--- config.mk ---
export PLATFORM = asap7
export DESIGN_NAME = ahb_arbiter
export DESIGN_NICKNAME = d
export VERILOG_FILES = /design/src/rtl/ahb_arbiter.sv
export SDC_FILE = /design/constraint.sdc
export NUM_CORES = 1
export LEC_CHECK = 0
export BUFFER_PORTS_ARGS = -buffer_cell BUFx2_ASAP7_75t_R
export CAP_MARGIN = 20
export CORE_MARGIN = 1.2
export CORE_UTILIZATION = 50
export CORNER = BC
export CTS_CLUSTER_SIZE = 30
export DETAILED_ROUTE_END_ITERATION = 10
export PLACE_DENSITY = 0.75
export SLEW_MARGIN = 20
export SYNTH_ARGS = -nofsm -noshare
export SYNTH_HDL_FRONTEND = slang
export SYNTH_SLANG_ARGS = --single-unit
--- constraint.sdc ---
# times in ps, capacitances in fF
create_clock -name Hclk -period 470 [get_ports Hclk]
set_clock_uncertainty 20 [all_clocks]
set_input_delay 70.5 -clock Hclk [delete_from_list [all_inputs] [get_ports Hclk]]
set_output_delay 70.5 -clock Hclk [all_outputs]
set_load 2 [all_outputs]
--- src/rtl/ahb_arbiter.sv ---
// Round-robin AHB bus arbiter for up to four masters: registered one-hot grant,
// fixed-burst protection, locked sequences and address/data-phase owner tracking.
module ahb_arbiter #(
    parameter int NUM_MASTERS    = 4,
    parameter int DEFAULT_MASTER = 0
) (
    input  logic       Hclk,
    input  logic       Hreset,
    input  logic [3:0] Hbusreq,
    input  logic [3:0] Hlock,
    input  logic [1:0] Htrans,
    input  logic [2:0] Hburst,
    input  logic       Hready,
    input  logic       Hresp,
    output logic [3:0] Hgrant,
    output logic [1:0] Hmaster,
    output logic [1:0] Hmaster_data,
    output logic       Hmastlock
);

    typedef enum logic [1:0] {PARK, OWNED, BURST, LOCKED} state_e;

    localparam logic [1:0] TR_IDLE    = 2'd0;
    localparam logic [1:0] TR_NONSEQ  = 2'd2;
    localparam logic [1:0] TR_SEQ     = 2'd3;
    localparam logic [2:0] BURST_INCR = 3'd1;

    localparam logic [1:0] DEF_MASTER = 2'(DEFAULT_MASTER);
    localparam logic [3:0] DEF_GRANT  = 4'(1 << DEFAULT_MASTER);
    localparam logic [3:0] REQ_MASK   = 4'((1 << NUM_MASTERS) - 1);

    state_e     state_q, state_d;
    logic [1:0] owner_q, owner_d;
    logic [3:0] grant_q, grant_d;
    logic [1:0] mdata_q, mdata_d;
    logic       mastlock_q, mastlock_d;
    logic [3:0] beats_q, beats_d;
    logic       err_q, err_d;

    logic [3:0] req_valid;
    logic [1:0] winner;
    logic       any_req;
    logic       lock_hold;
    logic       arb_rule;

    function automatic logic [3:0] last_beat(input logic [2:0] burst);
        case (burst)
            3'd2, 3'd3: return 4'd3;
            3'd4, 3'd5: return 4'd7;
            3'd6, 3'd7: return 4'd15;
            default:    return 4'd0;
        endcase
    endfunction

    assign req_valid = Hbusreq & REQ_MASK;

    // Walk the rotation backwards so the last hit is the first master after the owner.
    always_comb begin
        logic [1:0] cand;
        cand    = '0;
        winner  = DEF_MASTER;
        any_req = 1'b0;
        for (int i = NUM_MASTERS; i >= 1; i--) begin
            cand = 2'((int'(owner_q) + i) % NUM_MASTERS);
            if (req_valid[cand]) begin
                winner  = cand;
                any_req = 1'b1;
            end
        end
    end

    always_comb begin
        // NOTE: every combinational output is given a default first so no path infers a latch.
        state_d    = state_q;
        owner_d    = owner_q;
        grant_d    = grant_q;
        mdata_d    = mdata_q;
        mastlock_d = mastlock_q;
        beats_d    = beats_q;
        err_d      = err_q;
        lock_hold  = 1'b0;
        arb_rule   = 1'b0;

        if (Hready) begin
            mdata_d = owner_q;
            err_d   = 1'b0;
            if (Htrans == TR_NONSEQ) begin
                beats_d = last_beat(Hburst);
            end else if (Htrans == TR_SEQ) begin
                beats_d = (beats_q == 4'd0) ? 4'd0 : beats_q - 4'd1;
            end

            // A lock taken with this NONSEQ, or still held, suppresses arbitration.
            lock_hold = Hlock[owner_q] && (state_q == LOCKED || Htrans == TR_NONSEQ);
            arb_rule  = err_q
                     || (Htrans == TR_IDLE)
                     || (Htrans[1] && beats_d == 4'd0 && Hburst != BURST_INCR)
                     || (Hburst == BURST_INCR && !Hbusreq[owner_q]);

            if (lock_hold) begin
                state_d    = LOCKED;
                mastlock_d = 1'b1;
            end else begin
                mastlock_d = 1'b0;
                if (arb_rule) begin
                    owner_d = winner;
                    grant_d = 4'b0001 << winner;
                    if (!any_req)               state_d = PARK;
                    else if (beats_d != 4'd0)   state_d = BURST;
                    else                        state_d = OWNED;
                end else begin
                    state_d = (beats_d != 4'd0) ? BURST : OWNED;
                end
            end
        end else if (Hresp) begin
            beats_d = 4'd0;
            err_d   = 1'b1;
        end
    end

    // NOTE: sequential state uses non-blocking assignments so all flops update together.
    always_ff @(posedge Hclk or posedge Hreset) begin
        if (Hreset) begin
            state_q    <= PARK;
            owner_q    <= DEF_MASTER;
            grant_q    <= DEF_GRANT;
            mdata_q    <= DEF_MASTER;
            mastlock_q <= 1'b0;
            beats_q    <= 4'd0;
            err_q      <= 1'b0;
        end else begin
            state_q    <= state_d;
            owner_q    <= owner_d;
            grant_q    <= grant_d;
            mdata_q    <= mdata_d;
            mastlock_q <= mastlock_d;
            beats_q    <= beats_d;
            err_q      <= err_d;
        end
    end

    assign Hgrant       = grant_q;
    assign Hmaster      = owner_q;
    assign Hmaster_data = mdata_q;
    assign Hmastlock    = mastlock_q;

endmodule
==> flow_summary.json, run 1 <==
{
  "status": "completed",
  "die_w_um": 8.099,
  "hold_viol": 0,
  "hp-class": "reg -> reg",
  "grt_pass1_wl_um": 518,
  "r2r-start": "beats_q[0]",
  "first_pass_iters": 3,
  "p_switching_mw": 0.09157,
  "die_area_um2": 65.59,
  "ios": 26,
  "switching_share": 0.3845,
  "crit_path_start_kind": "register",
  "seqPwrFrac": 0.367,
  "synthAdderAreaFrac": 0,
  "grt_pass1_vias": 1215,
  "cts.sinks": 16,
  "m3_length_um": 140,
  "placed_cells": 201,
  "fin_setup_tns_ps": 0,
  "final.setup.worst_slack_ps": 219.9,
  "power_density_nw_per_um2": 11990,
  "dp_hpwl_um": 258.5,
  "drt_iter0_drc": 41,
  "min_from": "state_q[1]",
  "grt_overflow": 0,
  "coreArea_um2": 30.33,
  "start_util": 0.5356,
  "post-route-cell-area_um2": 19.87,
  "min_period_ps": 250.1,
  "drv_cap": 0,
  "final_cells": 205,
  "worst_ep_arrival_time_ps": 249,
  "post_cts_resized": 0,
  "vias": 1246,
  "dieHeight_um": 8.099,
  "grt_setup_unrepaired": "no",
  "p_int_mw": 0.1466,
  "layout-drive-gt1-share": 0.3394,
  "postCtsSetupRepairBufs": 0,
  "synth_seq_area_share": 0.3734,
  "post_drt_wl_per_cell_um": 1.468,
  "clock_latency_ps": 32,
  "required_ps": 469,
  "port_buffers": 25,
  "slew_violations": 0,
  "ant_nets": 0,
  "synth_top_area_frac": 0.3734,
  "nets": 183,
  "clockBufferDepth": 2,
  "finalSetupViolCount": 0,
  "endpoint_kind": "register",
  "htree_num_levels": 1,
  "synth_cells": 125,
  "clkPwrFrac": 0.146,
  "insertedDiodeCount": 0,
  "via_per_inst": 6.078,
  "fillers": 175,
  "crit_path_start": "beats_q[0]",
  "dp_slack_ps": 198.9,
  "yosysWarnings": 1,
  "synth_compound_area_frac": 0.2980,
  "synth_most_common_cell": "INVx1",
  "synth_ff_type": "DFFASRHQNx1",
  "ir_drop_uv": 5336,
  "grt_use_total": 0.05870,
  "synth-simple-area-share": 0.2370,
  "ys_top_cells_by_count": "INVx1 (22), DFFASRHQNx1 (16), AND3x1 (10), NAND2x1 (10)",
  "syn_avg_cell_area_um2": 0.1299,
  "ys_ff_latch": 16,
  "wl_m4_um": 37,
  "cts_root_buffer": "BUFx2",
  "tightest_slew_ps": 97.50,
  "synth-xor-area-share": 0,
  "routed_wl_um": 301,
  "clk_pin_slew_worst_paths_ps": 21,
  "fmax_ghz": 3.998,
  "tritoncts": "done",
  "yosysTopAreaCell": "DFFASRHQNx1",
  "rows": 20,
  "post-route-period-util": 0.5322,
  "p_comb_frac": 0.487,
  "synth_comb_area_leader": "compound AO/OA/AOI/OAI gates",
  "cts_hold_buf": 0,
  "slew_headroom": 0.6953,
  "top_layer": "M5",
  "synth_area_leaders": "DFFASRHQNx1 (37%), INVx1 (5.9%), OA211x2 (5.7%)",
  "drc": 0,
  "cts_buffers": 3,
  "area_growth_pct": 22.35,
  "p_leak_nw": 9.419,
  "synth_cell_types": 31,
  "place_area_um2": 19.48,
  "path_max_fanout": 8,
  "grt_max_degree": 17,
  "worstSetupPathType": "reg -> reg",
  "wirelength_m2_um": 107,
  "async_flop_share": 1.000,
  "hold_ws_ps": 19.84,
  "synth_area_um2": 16.24,
  "gp_congestion": 0.4707
}
power by group through the flow:
stage          Combinational [mW]  Sequential [mW]  Clock (mW)
5_1_grt                     0.122           0.0890      0.0364
4_1_cts                     0.117           0.0877      0.0346
3_5_place_dp                0.116           0.0891           0
6_report                    0.116           0.0874      0.0347
2_1_floorplan              0.0975           0.0818           0
3_3_place_gp                0.115           0.0887           0
registers in the layout, summed over array words and instances (netlist names):
signal and count:
Hgrant 4, beats_q 4, Hmaster 2, Hmaster_data 2, state_q 2, Hmastlock 1
err_q 1
final timing paths:
path | endpoint | slack [ps] | cells after the start
worst min-delay path | state_q[1] | 20 | 1
worst max register to register | Hgrant[1] | 220 | 7
worst min register to register | state_q[1] | 20 | 1
max in group asynchronous | Hgrant[0] | 351 | 2
min in group asynchronous | Hgrant[2] | 37 | 2
worst max-delay path | Hgrant[1] | 220 | 7
critical path, cell delays in order, from the launching register on:
cell and delay, ps:
DFFASRHQNx1 59, AND3x1 28, AND4x1 24, AOI211x1 12
AND4x2 21, AO21x2 26, OA211x2 34, AOI21x1 9
routing by layer:
layer	vias to the layer above	global-route usage
M6	0	0
M1	495	-
M5	0	0.02645
M3	76	0.1120
M2	659	0.1248
M7	-	0
M4	16	0.02583
placed cells by master, fill, tap and decap left out:
master,count
AND2x4,1
NOR2x1,4
NAND2x1,10
AOI221x1,1
AO22x2,2
INVx1,22
OR2x2,1
AO22x1,1
OA21x2,7
AO21x1,4
NAND2x2,1
AOI211x1,3
TIEHIx1,16
AND5x1,1
NAND3x1,1
AND4x1,1
INVx3,1
OA211x2,8
AND4x2,1
OAI21x1,6
AND2x2,2
BUFx2,28
AOI21x1,3
AND3x1,10
AOI22x1,2
DFFASRHQNx1,16
OA22x2,1
AO21x2,2
OR3x1,8
BUFx8,1
per-stage QoR:
| stage | total power, mW | utilization |
|---|---|---|
| final | 0.2382 | 0.6553 |
| after CTS | 0.2388 | 0.6553 |
| after detailed placement | 0.2055 | 0.6423 |
| after floorplan | 0.1793 | - |
| after global routing | 0.2479 | 0.6553 |
| after global placement | 0.2038 | 0.6423 |
cell families after synthesis:
logic type             Yosys count
and+or+nand+nor                 41
AOI/OAI and AO/OA               40
buffers and inverters           27
DFF                             16
other                            1
cell type report:
class | count | area [um2] | share of cell area
clock buffers | 4 | 0.3937 | 0.01981
inverters | 23 | 1.035 | 0.05209
multi-input cells | 81 | 8.690 | 0.4373
flip-flops and latches | 16 | 6.065 | 0.3052
well taps | 40 | 1.166 | 0.05869
tie cells | 16 | 0.6998 | 0.03522
repair buffers | 25 | 1.823 | 0.09171
No activity file was read; power rests on OpenSTA's default activity.
==> run 2, diff against run 1 <==
CORE_UTILIZATION = 49   (was 50)
PLACE_DENSITY = 0.76   (was 0.75)
clock period = 225 ps   (was 470 ps; I/O delays follow)
==> run 2 against run 1 <==
Effect of this change:
- the run now ends with setup timing unresolved
- core utilization grew 5.9 points
- wire length rose by 14%
- worst setup slack worse by 230 ps
- critical path type unchanged
- largest cell class unchanged
- largest power group unchanged
==> flow_summary.json, run 2 (synthesis results as in run 1) <==
{
  "status": "finished with violations",
  "violations": "setup timing",
  "die_area_um2": 66.54,
  "fin_util": 0.7138,
  "fin_setup_tns_ps": -23.73,
  "ir_drop_uv": 11600,
  "clock_latency_ps": 33,
  "grt_setup_unrepaired": "yes",
  "endpoint_kind": "register",
  "final.setup.worst_slack_ps": -7.163,
  "clockBufferDepth": 2,
  "mostFrequentLayoutCells": "BUFx2 (31), INVx1 (22), BUFx3 (20), DFFASRHQNx1 (16), TIEHIx1 (16)",
  "die_w_um": 8.157,
  "worst_ep_arrival_time_ps": 233,
  "slew_headroom": 0.8087,
  "crit_path_start_kind": "register",
  "post-route-cell-area_um2": 21.86,
  "ant_nets": 0,
  "path_max_fanout": 7,
  "final_common_cell": "BUFx2",
  "slew_violations": 0,
  "clk_pin_slew_worst_paths_ps": 21,
  "gp_congestion": 0.4987,
  "hold_viol": 0,
  "first_pass_iters": 2,
  "cts.sinks": 16,
  "worstSetupPathType": "reg -> reg",
  "placed_cells": 215,
  "post-route-period-util": 1.032,
  "vias": 1359,
  "htree_num_levels": 1,
  "drc": 0,
  "coreArea_um2": 30.62,
  "nets": 206,
  "post_drt_wl_per_cell_um": 1.504,
  "hp-class": "in -> async",
  "fmax_ghz": 4.307,
  "place_area_um2": 20.70,
  "grt_use_total": 0.06391,
  "tritoncts": "done",
  "layout-drive-gt1-share": 0.4255,
  "area_growth_pct": 34.56,
  "rows": 20,
  "port_buffers": 25,
  "cts_buffers": 3,
  "start_util": 0.5305,
  "cts_root_buffer": "BUFx2",
  "dp_hpwl_um": 271.2,
  "tightest_slew_ps": 61.22,
  "finalSetupViolCount": 5,
  "power_density_nw_per_um2": 24640,
  "min_period_ps": 232.2,
  "grt_max_degree": 17,
  "grt_pass1_vias": 1282,
  "ios": 26,
  "grt_pass1_wl_um": 559,
  "final_cells": 228,
  "grt_overflow": 0,
  "r2r-start": "beats_q[3]",
  "drt_iter0_drc": 32,
  "required_ps": 225,
  "crit_path_start": "beats_q[3]",
  "via_per_inst": 5.961,
  "dieHeight_um": 8.157,
  "insertedDiodeCount": 0,
  "p_leak_nw": 11.25,
  "drv_cap": 0,
  "routed_wl_um": 343
}
==> run 2: changes by cell type in the layout (fill, tap and decap cells not counted) <==
cell    previous run  this run
AO22x1             1         0
AO22x2             2         3
BUFx2             28        31
BUFx3              0        20
==> run 2: worst max-delay path, cell delays in order (launching register included) <==
cell         delay (ps)
DFFASRHQNx1          55
NAND2x1              16
AND5x1               32
AOI211x1             11
AND4x2               18
AO21x2               25
OA211x2              32
AOI21x1               9
==> run 2: what timing repair did <==
item	CTS	global route
gates cloned	0	0
setup buffers	4	2
pin swaps	4	3
setup endpoints to repair	6	7
resized for setup	1	0
hold buffers	3	0
hold endpoints to repair	18	0
==> run 2: routing by layer <==
metal | up-vias | track usage | share of wire | wire [um]
M1 | 541 | - | - | -
M2 | 714 | 0.1370 | 0.37 | 127
M3 | 87 | 0.1220 | 0.48 | 163
M4 | 17 | 0.02746 | 0.099 | 34
M5 | 0 | 0.02748 | 0.052 | 18
M6 | 0 | 0 | 0 | 0
M7 | - | 0 | 0 | 0
==> run 2: area by class of cell <==
type / count / area (um2)
repair buffers: 48 / 3.791
well taps: 40 / 1.166
inverters: 23 / 1.035
flip-flops and latches: 16 / 6.065
multi-input cells: 81 / 8.704
clock buffers: 4 / 0.3937
fillers: 167 / 8.763
tie cells: 16 / 0.6998
==> run 2: metrics by stage <==
step | setup WS, ps | hold slack [ps] | power, mW
final | -7.163 | 6.844 | 0.5386
after global routing | -12.03 | 6.855 | 0.5579
after CTS | -4.693 | 7.177 | 0.5371
after detailed placement | -6.954 | 19.51 | 0.4591
after global placement | -3.409 | 18.68 | 0.4559
after floorplan | -4.040 | 16.90 | 0.3743
==> run 2: power by group <==
part | switching [mW] | total (mW) | internal (mW)
combinational | 0.136 | 0.289 | 0.153
clock | 0.0355 | 0.0735 | 0.0380
sequential | 0.0302 | 0.176 | 0.146
==> run 2: worst paths after layout <==
check	endpoint	slack, ps	cells after the start
min in group Hclk	beats_q[3]	8	4
hold reg to reg	state_q[1]	20	1
setup / recovery	Hgrant[3]	-7	7
max in group asynchronous	Hgrant[0]	152	4
setup reg to reg	Hgrant[3]	-7	7
hold / removal	Hgrant[2]	7	4
